==> config.mk <==
export PLATFORM = ihp-sg13g2
export DESIGN_NAME = l1_line_mover
export DESIGN_NICKNAME = d
export VERILOG_FILES = /design/src/rtl/l1_line_mover.sv
export SDC_FILE = /design/constraint.sdc
export NUM_CORES = 1
export LEC_CHECK = 0
export ABC_AREA = 1
export BUFFER_PORTS_ARGS = -buffer_cell sg13g2_buf_1
export CAP_MARGIN = 20
export CORE_UTILIZATION = 45
export DETAILED_ROUTE_END_ITERATION = 10
export PLACE_DENSITY = 0.76
export SYNTH_ARGS = -nofsm -noshare
export SYNTH_HDL_FRONTEND = slang
export SYNTH_SLANG_ARGS = --single-unit
export TNS_END_PERCENT = 1
==> constraint.sdc <==
create_clock -name clk -period 1.7 [get_ports clk]
set_input_delay 0.085 -clock clk [delete_from_list [all_inputs] [get_ports clk]]
set_output_delay 0.085 -clock clk [all_outputs]
set_load 0.01 [all_outputs]
==> src/rtl/l1_line_mover.sv <==
// Line mover between the L1 data array and pmem: optional victim writeback,
// then a line fill, with a per-access pmem response timeout.
module l1_line_mover #(
    parameter int WIDTH   = 128,
    parameter int INDEX_W = 3,
    parameter int ADDR_W  = 16,
    parameter int TIMEOUT = 64
) (
    input  logic               clk,
    input  logic               rst_n,
    input  logic               req_valid,
    output logic               req_ready,
    input  logic               req_wb,
    input  logic [INDEX_W-1:0] req_index,
    input  logic [ADDR_W-1:0]  req_wb_addr,
    input  logic [ADDR_W-1:0]  req_fill_addr,
    output logic               done,
    output logic               err,
    output logic               arr_write,
    output logic [INDEX_W-1:0] arr_index,
    output logic [WIDTH-1:0]   arr_datain,
    input  logic [WIDTH-1:0]   arr_dataout,
    output logic               pmem_read,
    output logic               pmem_write,
    output logic [ADDR_W-1:0]  pmem_address,
    output logic [WIDTH-1:0]   pmem_wdata,
    input  logic [WIDTH-1:0]   pmem_rdata,
    input  logic               pmem_resp
);

    localparam int CW = (TIMEOUT > 1) ? $clog2(TIMEOUT) : 1;
    localparam logic [ADDR_W-1:0] LINE_MASK = ~ADDR_W'(15);

    typedef enum logic [2:0] {
        IDLE,
        WB_RD,
        WB_MEM,
        FILL_MEM,
        FILL_WR,
        DONE_S
    } state_t;

    state_t             state;
    logic [WIDTH-1:0]   buf_q;
    logic [INDEX_W-1:0] idx_q;
    logic [ADDR_W-1:0]  wb_addr_q;
    logic [ADDR_W-1:0]  fill_addr_q;
    logic [CW-1:0]      cnt_q;
    logic               tmo;

    // A TIMEOUT of zero disables the limit entirely.
    assign tmo        = (TIMEOUT != 0) && (cnt_q == CW'(TIMEOUT - 1));
    assign req_ready  = (state == IDLE);
    assign arr_index  = idx_q;
    assign arr_datain = buf_q;
    assign pmem_wdata = buf_q;

    always_ff @(posedge clk or negedge rst_n) begin
        if (!rst_n) begin
            state        <= IDLE;
            buf_q        <= '0;
            idx_q        <= '0;
            wb_addr_q    <= '0;
            fill_addr_q  <= '0;
            cnt_q        <= '0;
            arr_write    <= 1'b0;
            pmem_read    <= 1'b0;
            pmem_write   <= 1'b0;
            pmem_address <= '0;
            done         <= 1'b0;
            err          <= 1'b0;
        end else begin
            done      <= 1'b0;
            err       <= 1'b0;
            arr_write <= 1'b0;
            case (state)
                IDLE: begin
                    if (req_valid) begin
                        idx_q       <= req_index;
                        wb_addr_q   <= req_wb_addr;
                        fill_addr_q <= req_fill_addr;
                        cnt_q       <= '0;
                        if (req_wb) begin
                            state <= WB_RD;
                        end else begin
                            state        <= FILL_MEM;
                            pmem_read    <= 1'b1;
                            pmem_address <= req_fill_addr & LINE_MASK;
                        end
                    end
                end
                WB_RD: begin
                    buf_q        <= arr_dataout;
                    pmem_write   <= 1'b1;
                    pmem_address <= wb_addr_q & LINE_MASK;
                    cnt_q        <= '0;
                    state        <= WB_MEM;
                end
                WB_MEM: begin
                    if (pmem_resp) begin
                        pmem_write   <= 1'b0;
                        pmem_read    <= 1'b1;
                        pmem_address <= fill_addr_q & LINE_MASK;
                        cnt_q        <= '0;
                        state        <= FILL_MEM;
                    end else if (tmo) begin
                        pmem_write <= 1'b0;
                        done       <= 1'b1;
                        err        <= 1'b1;
                        state      <= DONE_S;
                    end else begin
                        cnt_q <= cnt_q + 1'b1;
                    end
                end
                FILL_MEM: begin
                    if (pmem_resp) begin
                        pmem_read <= 1'b0;
                        buf_q     <= pmem_rdata;
                        arr_write <= 1'b1;
                        state     <= FILL_WR;
                    end else if (tmo) begin
                        pmem_read <= 1'b0;
                        done      <= 1'b1;
                        err       <= 1'b1;
                        state     <= DONE_S;
                    end else begin
                        cnt_q <= cnt_q + 1'b1;
                    end
                end
                FILL_WR: begin
                    done  <= 1'b1;
                    state <= DONE_S;
                end
                DONE_S: begin
                    state <= IDLE;
                end
                default: begin
                    state <= IDLE;
                end
            endcase
        end
    end

endmodule

* After elaboration in Yosys (flattened, before gate mapping) *
Index checks and enable logic that the tools add are counted.

word-level totals
  input port bits = 296
  flip-flop bits (word level) = 193
  output and inout bits = 281

cells by class
  equal/unequal tests = 12
  add/sub/neg operators = 1
  reductions and logical operators = 13
  mux-type cells = 30

operators with widths
  kind                   count
  $pmux W128 S2          1
  $mux W128              1
  $mux W16               3
  $pmux W16 S3           1
  $mux W6                4
  $pmux W6 S4            1
  $pmux W3 S5            1
  $mux W3                4
  $mux W1                10
  $ne A2 B2 Y1 const B   5
  $add A6 B1 Y6 const B  1
  $eq A3 B2 Y1 const B   2
  $eq A6 B6 Y1 const B   1
  $ne A3 B3 Y1 const B   2
  $reduce_and A2 Y1      3
  $reduce_bool A3 Y1     2
  $reduce_and A5 Y1      1
  $pmux W1 S2            2
  $reduce_and A4 Y1      1
  $reduce_bool A2 Y1     2
  $reduce_bool A4 Y1     1
  $eq A3 B1 Y1 const B   1
  $eq A3 B3 Y1 const B   1
  $logic_not A3 Y1       1
  4 further kinds        4

* Depth between registers and ports, before layout *
Gate-level depths: netlist (run 1).

  depth in word-level cells = 4
  gate-level depth with buffers = 11

* Least setup slack after synthesis (run 1) *
Ideal clock, no wire load.

  path kind = register -> register
  start = register state[2]
  end = register buf_q[26], in the netlist arr_datain[26]
  setup time = 0.126 ns
  stages on the path, launching flop included = 10
  data required time = 1.574 ns
  arrival = 0.862 ns
  setup slack = 0.712 ns
  cell sequence = dfrbpq_1 > buf_8 > inv_1 > nand2_2 > nor2_2 > inv_4 > buf_16 > buf_8 > a21oi_1 > a22oi_1

on the way
  longest elaborated chain between the ends = 3
  elaborated cells between the ends (all ways) = 6
  those cells by class = 3 x eq/ne; 1 x mux; 2 x reduce/logical

RTL lines
  what                                                                 RTL line  source
  from (decl)                                                          43        state_t state;
  from (signal assigned)                                               60        state <= IDLE;
  from (signal assigned)                                               84        state <= WB_RD;
  from (signal assigned)                                               86        state <= FILL_MEM;
  $eq A3 B2 Y1 / $eq A3 B1 Y1 (equally long branches)                  76        case (state)
  $ne A2 B2 Y1 (no line) / $reduce_bool A2 Y1 (equally long branches)  n/a
  $reduce_and A2 Y1 (no line)                                          n/a
  to (signal assigned)                                                 93        buf_q <= arr_dataout;
  to (signal assigned)                                                 118       buf_q <= pmem_rdata;
  to (decl)                                                            44        logic [WIDTH-1:0] buf_q;

Several ways; a longest one is shown, not always the timed one.
A chain may end at the register's enable or synchronous reset.

* Final worst setup path (run 1) *
  start = register state[2]
  end = register buf_q[36], in the netlist arr_datain[36]

Same word-level chain as after synthesis.

==> results of run 1 <==
## critical path, delay by kind of cell (launching register included)
kind / cells / cell delay [ns]
AOI/OAI and AO/OA: 2 / 0.18
buffers and inverters: 5 / 0.80
DFF: 1 / 0.25
and+or+nand+nor: 2 / 0.22
## cells by family after synthesis
| group | synth area share (%) |
|---|---|
| buffers and inverters | 17.92 |
| muxes | 2.808 |
| AOI/OAI and AO/OA | 17.12 |
| xor gates and xnor gates | 0.08321 |
| and+or+nand+nor | 11.19 |
| DFF | 50.83 |
| other | 0.04161 |
## through the flow
step           power, uW  utilization [%]
2_1_floorplan      14650                -
3_3_place_gp       16520            53.99
3_5_place_dp       16750            54.01
4_1_cts            21540            70.48
5_1_grt            23330            70.64
6_report           22350            70.64
## metal layers
metal | wire (um) | vias to the layer above | share of wire, %
Metal5 | 107 | - | 0.16
Metal4 | 6853 | 12 | 10
Metal3 | 27110 | 904 | 41
Metal2 | 31990 | 5755 | 48
Metal1 | - | 5292 | -
## layout make-up
| type | count | area, um2 | share of cell area [%] |
|---|---|---|---|
| inverter | 147 | 825.6 | 3.088 |
| multi-input combinational | 553 | 5449 | 20.38 |
| clock buffer | 49 | 1504 | 5.626 |
| sequential | 181 | 8867 | 33.17 |
| clock inverter | 11 | 59.88 | 0.2240 |
| timing repair buffer | 997 | 10000 | 37.41 |
| tie | 4 | 29.03 | 0.1086 |
## repair_timing
item,CTS,global route
endpoints found under the hold margin,170,0
gates resized for setup,0,3
hold buffers,286,0
setup buffers,0,5
endpoints found under the setup margin,0,10
## worst min-delay path by stage
stage                          startpoint                     endpoint  slack [ns]  depth (start not counted)
final                               rst_n  arr_datain[117]$_DFFE_PN0P_        0.19                          2
after global routing       pmem_rdata[81]   arr_datain[81]$_DFFE_PN0P_        0.17                          4
after CTS                           rst_n  arr_datain[119]$_DFFE_PN0P_        0.19                          2
after detailed placement   pmem_rdata[57]   arr_datain[57]$_DFFE_PN0P_        0.26                          3
after global placement    pmem_rdata[114]  arr_datain[114]$_DFFE_PN0P_        0.25                          3
after floorplan                     rst_n    arr_datain[0]$_DFFE_PN0P_        0.18                          0
## sequential cells by signal, summed over array words and instances, names as in the netlist
name and flops:
fill_addr_q 12, arr_write 1, arr_datain 128, cnt_q 6
pmem_address 12, done 1, arr_index 3, pmem_write 1
wb_addr_q 12, state 3, err 1, pmem_read 1
## cells in the mapped netlist
cell / number / area [um2]
a21o_1: 1 / 12.70
a21oi_1: 110 / 997.9
a21oi_2: 24 / 348.4
a22oi_1: 140 / 1519
buf_1: 132 / 958.0
buf_16: 8 / 362.9
buf_2: 19 / 172.4
buf_4: 15 / 217.7
buf_8: 25 / 589.7
dfrbpq_1: 181 / 8867
inv_1: 139 / 756.6
inv_2: 5 / 36.29
inv_4: 3 / 32.66
mux2_1: 27 / 489.9
nand2_1: 169 / 1227
nand2_2: 45 / 489.9
nand2b_2: 1 / 14.52
nand3_1: 3 / 27.22
nand4_1: 1 / 10.89
nor2_1: 9 / 65.32
nor2_2: 7 / 76.20
nor2b_1: 1 / 9.072
nor3_2: 2 / 32.66
o21ai_1: 12 / 108.9
tielo: 1 / 7.258
xnor2_1: 1 / 14.52
## power groups by stage
stage,registers (uW),clock network [uW],logic (uW)
CTS,9580,4230,7730
finish,9740,4260,8340
floorplan,9620,0,5030
global placement,9570,0,6940
detailed placement,9610,0,7140
global route,9860,4480,8990
==> results.json, run 1 <==
{
  "start_util_pct": 46.10,
  "htree_levels": 5,
  "fillers": 1434,
  "slew_headroom_pct": 86.49,
  "p_comb_share_pct": 37.3,
  "rsz0062_at_grt": "no",
  "vdd_drop_max_v": 0.02340,
  "detail_route.wl_per_cell_um": 34.01,
  "nets": 2229,
  "critPathSlowestCell": "dlygate4sd3_1",
  "drt-total-wl_um": 66060,
  "reg2regPathDepth": 9,
  "hpwl_um": 41150,
  "finalHoldViolCount": 0,
  "mostFrequentLayoutCell": "buf_1",
  "cts_buffer_depth": 3,
  "drt-initial-drc-count": 1245,
  "dpl.cell_count": 1591,
  "ys_seq_area_share_pct": 50.83,
  "clock_latency_ns": 0.38,
  "clkPwrFrac_pct": 19.1,
  "fin_ws_ns": 0.1234,
  "p_seq_share_pct": 43.6,
  "power.internal_uw": 14710,
  "r2r-end": "arr_datain[36]$_DFFE_PN0P_",
  "grt_use_metal3_pct": 22.43,
  "tns_ns": 0,
  "die_h_um": 231.9,
  "reg2reg_from": "state[2]$_DFFE_PN0P_",
  "rrSetupSlack_ns": 0.12,
  "n_tap_cell": 0,
  "max_clock_freq_mhz": 634.3,
  "placed_cell_area_um2": 20440,
  "vias": 11960,
  "area_growth_pct": 53.22,
  "cpPeakStageDelay_ns": 0.41,
  "antenna_found_initial": 0,
  "layout.cells.non_filler": 1942,
  "grt.overflow.total": 0,
  "finalInstanceArea_um2": 26740,
  "startpoint": "state[2]$_DFFE_PN0P_",
  "p_sw_share_pct": 34.16,
  "rows": 51,
  "crit_chain": "inv_1 -> nand2_2 -> nand2b_2 -> buf_8 -> buf_1 -> buf_2 -> a21oi_1 -> a22oi_1 -> dlygate4sd3_1",
  "gp_congestion": 0.6412,
  "power_density_nw_per_um2": 835.9,
  "layout_common_cells": "buf_1 (685), dlygate4sd3_1 (286), dfrbpq_1 (181)",
  "portBuffers": 564,
  "violations": "max-fanout violations",
  "ioPinCount": 577,
  "grt_pass1_vias": 11610,
  "worst_pin_slew_ns": 0.3388,
  "grtUsagemetal2_pct": 40.83,
  "status": "finished, violations left",
  "p_switching_uw": 7635,
  "coreArea_um2": 37850,
  "slew_viol_final": 0,
  "diodes": 0,
  "worstPathRequired_ns": 1.96,
  "top_usage_layer": "Metal2",
  "period_minus_slack_ns": 1.577,
  "hold_class": "primary input to asynchronous set/reset pin",
  "synthCells": 1081,
  "grtUsagemetal4_pct": 2.407,
  "path_clk_slew_ns": 0.03,
  "post-place-ws_ns": 0.2206,
  "critPathLaunchType": "flip-flop",
  "critPathKind": "flip-flop to flip-flop",
  "timing.final.crit_share_pct": 92.74,
  "dr.pass1.iters": 5,
  "end_kind": "flip-flop",
  "die_w_um": 231.9,
  "drive_gt1_share_pct": 8.342,
  "via_per_inst": 6.160,
  "cts_root_buf": "buf_8",
  "cts_made_buffers": 49,
  "grt_max_degree": 17,
  "yosysWarnings": 1,
  "cp_max_fo": 7,
  "grt_pass1_wl_um": 96830,
  "grt_use_total_pct": 15.84,
  "cellLeakagePower_uw": 0.9985,
  "setup_viol": 0,
  "cts_tree": "done",
  "fanout_violations": 1,
  "synth.distinct_cells": 26,
  "synth_area_per_cell_um2": 16.14,
  "design.die.area_um2": 53780,
  "postRouteAntennaNets": 0,
  "drc": 0,
  "netlist_area_um2": 17450,
  "setup.worst_path.end": "arr_datain[36]$_DFFE_PN0P_",
  "drv_cap": 0,
  "holdWs_ns": 0.1922,
  "clock_skew_ns": 0.02358,
  "ys_seq_elements": 181,
  "clock_sinks": 181,
  "worstPathArrival_ns": 1.84
}
Note: power is estimated with default switching activity, not from simulation.
==> run 2: changes to the inputs <==
CORE_UTILIZATION = 43   (was 45)
clock period = 1.3 ns   (was 1.7 ns; I/O delays follow)
==> run 2 against run 1 <==
Net effect: the run still ends with max-fanout violations unresolved; combinational power is 33% higher; clock power is 31% higher; sequential power is 31% higher; largest cell class unchanged; largest power group unchanged; highest routed layer unchanged.
==> results.json, run 2 (synthesis results as in run 1) <==
{
  "finalHoldViolCount": 0,
  "cpPeakStageDelay_ns": 0.22,
  "setup_viol": 0,
  "violations": "max-fanout violations",
  "drc": 0,
  "critPathLaunchType": "flip-flop",
  "max_clock_freq_mhz": 816.9,
  "reg2regPathDepth": 9,
  "path_clk_slew_ns": 0.03,
  "holdCritStartpoint": "pmem_rdata[66]",
  "layout_common_cells": "buf_1 (666), dlygate4sd3_1 (287), dfrbpq_1 (180)",
  "drv_cap": 0,
  "grt.overflow.total": 0,
  "route.metal3.wl_um": 27090,
  "antenna_found_initial": 0,
  "vias": 12050,
  "rrSetupSlack_ns": 0.08,
  "holdPathEnd": "arr_datain[66]$_DFFE_PN0P_",
  "gp_congestion": 0.6126,
  "htree_levels": 5,
  "end_kind": "flip-flop",
  "grt_pass1_wl_um": 94860,
  "clock_skew_ns": 0.008639,
  "mostFrequentLayoutCell": "buf_1",
  "grt_use_total_pct": 14.99,
  "ioPinCount": 577,
  "metal2Wirelength_um": 33350,
  "die_w_um": 236.4,
  "fin_ws_ns": 0.07585,
  "post-place-ws_ns": 0.07024,
  "cts_buffer_depth": 3,
  "fillers": 1557,
  "cts_root_buf": "buf_8",
  "portBuffers": 564,
  "rows": 52,
  "finalInstanceArea_um2": 27100,
  "holdPathStages": 4,
  "hpwl_um": 41440,
  "largest_reg_flops": 128,
  "n_tap_cell": 0,
  "finalCoreUtilization_pct": 68.56,
  "clock_sinks": 181,
  "cp_max_fo": 8,
  "grt_pass1_vias": 11630,
  "slew_viol_final": 0,
  "diodes": 0,
  "start_util_pct": 44.14,
  "nets": 2248,
  "worstPathArrival_ns": 1.45,
  "reg2reg_from": "state[1]$_DFFE_PN0P_",
  "vdd_drop_max_v": 0.02100,
  "drt-total-wl_um": 66760,
  "drive_gt1_share_pct": 10.25,
  "critPathKind": "flip-flop to flip-flop",
  "placed_cell_area_um2": 20790,
  "hold_class": "primary input to flip-flop",
  "r2r-end": "arr_datain[107]$_DFFE_PN0P_",
  "timing.final.crit_share_pct": 94.17,
  "tns_ns": 0,
  "slew_headroom_pct": 88.91,
  "period_minus_slack_ns": 1.224,
  "cts_tree": "done",
  "drt-initial-drc-count": 1363,
  "worstPathRequired_ns": 1.53,
  "via_per_inst": 6.146,
  "cellLeakagePower_uw": 1.086,
  "postRouteAntennaNets": 0,
  "layout.cells.non_filler": 1961,
  "dr_wl_metal4_um": 6255,
  "clock_latency_ns": 0.37,
  "area_growth_pct": 55.32,
  "die_h_um": 236.4,
  "rsz0062_at_grt": "yes",
  "detail_route.wl_per_cell_um": 34.04,
  "fanout_violations": 1,
  "design.die.area_um2": 55900,
  "critPathSlowestCell": "dfrbpq_1",
  "cts_made_buffers": 49,
  "power_density_nw_per_um2": 1085,
  "worst_pin_slew_ns": 0.2781,
  "grt_max_degree": 17,
  "crit_chain": "inv_4 -> nor2_2 -> nand2_2 -> nand2b_2 -> buf_8 -> buf_2 -> buf_1 -> a21oi_1 -> a22oi_1",
  "coreArea_um2": 39530,
  "status": "finished, violations left",
  "dr.pass1.iters": 5,
  "dpl.cell_count": 1613
}
[run 2: changes by cell type in the layout (fill, tap and decap cells not counted)]
cell	delta
dlygate4sd3_1	+1
a21oi_2	+1
a21oi_1	-1
dfrbpq_1	-1
buf_4	+8
dfrbpq_2	+1
buf_8	+7
buf_2	+22
buf_1	-19
[run 2: final cells by class]
class	instances	area [um2]	area share [%]
Clock inverter	11	59.88	0.2209
Multi-Input combinational cell	553	5454	20.12
Timing Repair Buffer	1016	10360	38.23
Sequential cell	181	8869	32.72
Clock buffer	49	1504	5.550
Inverter	147	825.6	3.046
Tie cell	4	29.03	0.1071
[run 2: what timing repair did]
action	in CTS	in global routing
setup buffers	0	1
hold endpoints to repair	171	0
hold buffers	287	0
setup endpoints to repair	0	54
gates resized for setup	0	16
[run 2: stage by stage]
| stage | hold slack, ns | total power, uW |
|---|---|---|
| 2_1_floorplan | 0.1620 | 19150 |
| 3_3_place_gp | 0.2348 | 21990 |
| 3_5_place_dp | 0.2373 | 22290 |
| 4_1_cts | 0.2114 | 28370 |
| 5_1_grt | 0.2127 | 30650 |
| 6_report | 0.2439 | 29400 |
[run 2: how the worst max path moves through the flow]
stage	startpoint	to	slack (ns)	cells after the start
after CTS	state[1]$_DFFE_PN0P_	arr_datain[55]$_DFFE_PN0P_	0.05	8
after global placement	state[1]$_DFFE_PN0P_	arr_datain[107]$_DFFE_PN0P_	0.14	9
after floorplan	state[2]$_DFFE_PN0P_	arr_datain[26]$_DFFE_PN0P_	0.31	9
final	state[1]$_DFFE_PN0P_	arr_datain[107]$_DFFE_PN0P_	0.08	9
after global routing	state[1]$_DFFE_PN0P_	pmem_address[15]$_DFFE_PN0P_	-0.03	11
after detailed placement	state[1]$_DFFE_PN0P_	arr_datain[55]$_DFFE_PN0P_	0.07	8
[run 2: per-layer routing]
layer   up-vias  GRT usage, %  share of wire [%]
Metal2     5834         39.21                 50
Metal4       14         1.853                9.4
Metal3      880         20.93                 41
Metal5        -             0               0.10
Metal1     5324             -                  -
[run 2: where the power goes]
part           switching (uW)  internal (uW)  total [uW]
sequential               1530          11200       12800
clock                    1880           3680        5560
combinational            6630           4450       11100
total                   10000          19400       29400
[run 2: worst max-delay path, delay by kind of cell (launching register included)]
| family | cells | cell delay (ns) |
|---|---|---|
| buf+inv | 4 | 0.46 |
| simple gates | 3 | 0.22 |
| flops | 1 | 0.22 |
| compound gates | 2 | 0.19 |
==> run 3: changes to the inputs <==
BUFFER_PORTS_ARGS = -buffer_cell sg13g2_buf_2   (was -buffer_cell sg13g2_buf_1)
CORE_ASPECT_RATIO = 0.8   (was default)
==> run 3 against run 2 <==
Net effect: the flow still finishes with violations (max-fanout violations); clock-buffer cell count is the same; clock power grew 0.9%; critical path depth grew 1; global-route usage grew 0.11 points; clock skew shrank 0.0017 ns; sequential cell count is the same; first-iteration DRC count shrank 29%; routed wire length grew 0.92%; die area grew 0.16%; hold slack gained 0.0022 ns; utilization grew 2.0 points; largest cell class unchanged; largest power group unchanged.
==> results.json, run 3 (synthesis results as in run 1) <==
{
  "die_w_um": 260.2,
  "vdd_drop_max_v": 0.01398,
  "via_per_inst": 6.150,
  "setup_viol": 0,
  "rows": 47,
  "slew_headroom_pct": 89.24,
  "crit_chain": "inv_1 -> nand2_2 -> nand2b_2 -> buf_8 -> buf_8 -> buf_8 -> buf_2 -> buf_1 -> a21oi_2 -> a22oi_1",
  "p_switching_uw": 10240,
  "violations": "max-fanout violations",
  "drt-total-wl_um": 67370,
  "path_clk_slew_ns": 0.03,
  "cts_made_buffers": 49,
  "p_comb_share_pct": 39.6,
  "power.internal_uw": 20250,
  "finalInstanceArea_um2": 28170,
  "critPathLaunchType": "flip-flop",
  "diodes": 0,
  "p_sw_share_pct": 33.58,
  "placed_cell_area_um2": 21860,
  "drt-initial-drc-count": 973,
  "max_clock_freq_mhz": 786.0,
  "cts_tree": "done",
  "critPathSlowestCell": "dfrbpq_2",
  "mostFrequentLayoutCell": "buf_2",
  "cpPeakStageDelay_ns": 0.23,
  "clock_latency_ns": 0.37,
  "design.die.area_um2": 55990,
  "period_minus_slack_ns": 1.272,
  "htree_levels": 5,
  "hpwl_um": 41350,
  "grt.overflow.total": 0,
  "holdWs_ns": 0.2461,
  "power_density_nw_per_um2": 1082,
  "cts_buffer_depth": 3,
  "grt_pass1_wl_um": 95990,
  "p_seq_share_pct": 42.0,
  "path_common_cell": "buf_8",
  "clock_skew_ns": 0.006934,
  "grt_max_degree": 17,
  "ioPinCount": 577,
  "detail_route.wl_per_cell_um": 34.37,
  "fanout_violations": 1,
  "critPathBufInv": 6,
  "path_delay_family": "buffers and inverters",
  "drc": 0,
  "rsz0062_at_grt": "yes",
  "clkPwrFrac_pct": 18.4,
  "portBuffers": 564,
  "end_kind": "flip-flop",
  "gp_congestion": 0.6498,
  "seqCellArea_um2": 8871,
  "cellLeakagePower_uw": 1.084,
  "status": "finished, violations left",
  "vias": 12050,
  "cp_max_fo": 8,
  "largest_reg_flops": 128,
  "hold_class": "primary input to flip-flop",
  "postRouteAntennaNets": 0,
  "area_growth_pct": 61.43,
  "worst_pin_slew_ns": 0.2698,
  "coreArea_um2": 39910,
  "worstPathRequired_ns": 1.53,
  "layout_common_cells": "buf_2 (608), dlygate4sd3_1 (287), dfrbpq_1 (179)",
  "drive_gt1_share_pct": 39.59,
  "multi_input_area_um2": 5465,
  "n_tap_cell": 0,
  "dr.pass1.iters": 5,
  "grt_pass1_vias": 11640,
  "slew_viol_final": 0,
  "finalHoldViolCount": 0,
  "nets": 2247,
  "clock_sinks": 181,
  "worstPathArrival_ns": 1.50,
  "start_util_pct": 43.72,
  "cts_root_buf": "buf_8",
  "power_uw": 30490,
  "timing.final.crit_share_pct": 97.86,
  "die_h_um": 215.2,
  "grt_use_total_pct": 15.10,
  "antenna_found_initial": 0,
  "fillers": 1503,
  "drv_cap": 0,
  "critPathKind": "flip-flop to flip-flop"
}
==> run 3: cell count changes in the layout (fill, tap and decap cells not counted), moves of 2 or more <==
cell     delta
a21oi_2     +2
buf_1     -573
buf_2     +571
a21oi_1     -2
buf_8       +2
==> run 3: cell type report <==
| cell class | count | area share [%] |
|---|---|---|
| Clock inverter | 11 | 0.2126 |
| Sequential cell | 181 | 31.49 |
| Timing Repair Buffer | 1015 | 40.52 |
| Multi-Input combinational cell | 553 | 19.40 |
| Inverter | 147 | 2.931 |
| Clock buffer | 49 | 5.340 |
| Tie cell | 4 | 0.1031 |
==> run 3: what timing repair did <==
action                                 4_1_cts  5_1_grt
setup endpoints to repair                    2       51
pin swaps                                    0        2
hold buffers                               287        0
gates resized for setup                      1       20
setup buffers                                0        1
endpoints found under the hold margin      175        0
==> run 3: power by group through the flow <==
stage	Combinational, uW	Clock (uW)	Sequential (uW)
floorplan	6580	0	12600
global placement	10400	0	12500
detailed placement	10600	0	12600
CTS	11200	5530	12500
global route	12900	5840	13000
finish	12100	5610	12800
==> run 3: worst min-delay path, stage by stage <==
cell and delay, ns:
dlygate4sd3_1 0.36, buf_2 0.07, nand2_1 0.04, a22oi_1 0.05
==> run 3: stage by stage <==
stage          instances  setup TNS, ns  worst slack [ns]  utilization [%]
3_3_place_gp        1610              0            0.1068            54.73
5_1_grt             1960        -0.1547          -0.04092            70.58
6_report            1960              0           0.02776            70.58
2_1_floorplan       1084              0            0.3124                -
4_1_cts             1959              0           0.02429            70.44
3_5_place_dp        1612              0           0.01198            54.77
==> run 3: worst paths after layout <==
kind                                        startpoint                           to  slack (ns)  cells past startpoint
min                                     pmem_rdata[92]   arr_datain[92]$_DFFE_PN0P_        0.25                      4
min in group asynchronous                        rst_n  arr_datain[102]$_DFFE_PN0P_        0.32                      2
min reg2reg                pmem_address[9]$_DFFE_PN0P_  pmem_address[9]$_DFFE_PN0P_        0.29                      2
max in group asynchronous                        rst_n   arr_datain[95]$_DFFE_PN0P_        0.39                      6
max                               state[2]$_DFFE_PN0P_   arr_datain[55]$_DFFE_PN0P_        0.03                     10
max reg2reg                       state[2]$_DFFE_PN0P_   arr_datain[55]$_DFFE_PN0P_        0.03                     10
==> run 3: metal layers <==
metal | track usage (%) | vias to the layer above | routed length [um]
Metal5 | 0 | - | 79
Metal4 | 1.979 | 6 | 6321
Metal3 | 21.75 | 872 | 27490
Metal2 | 39.07 | 5854 | 33480
Metal1 | - | 5322 | -
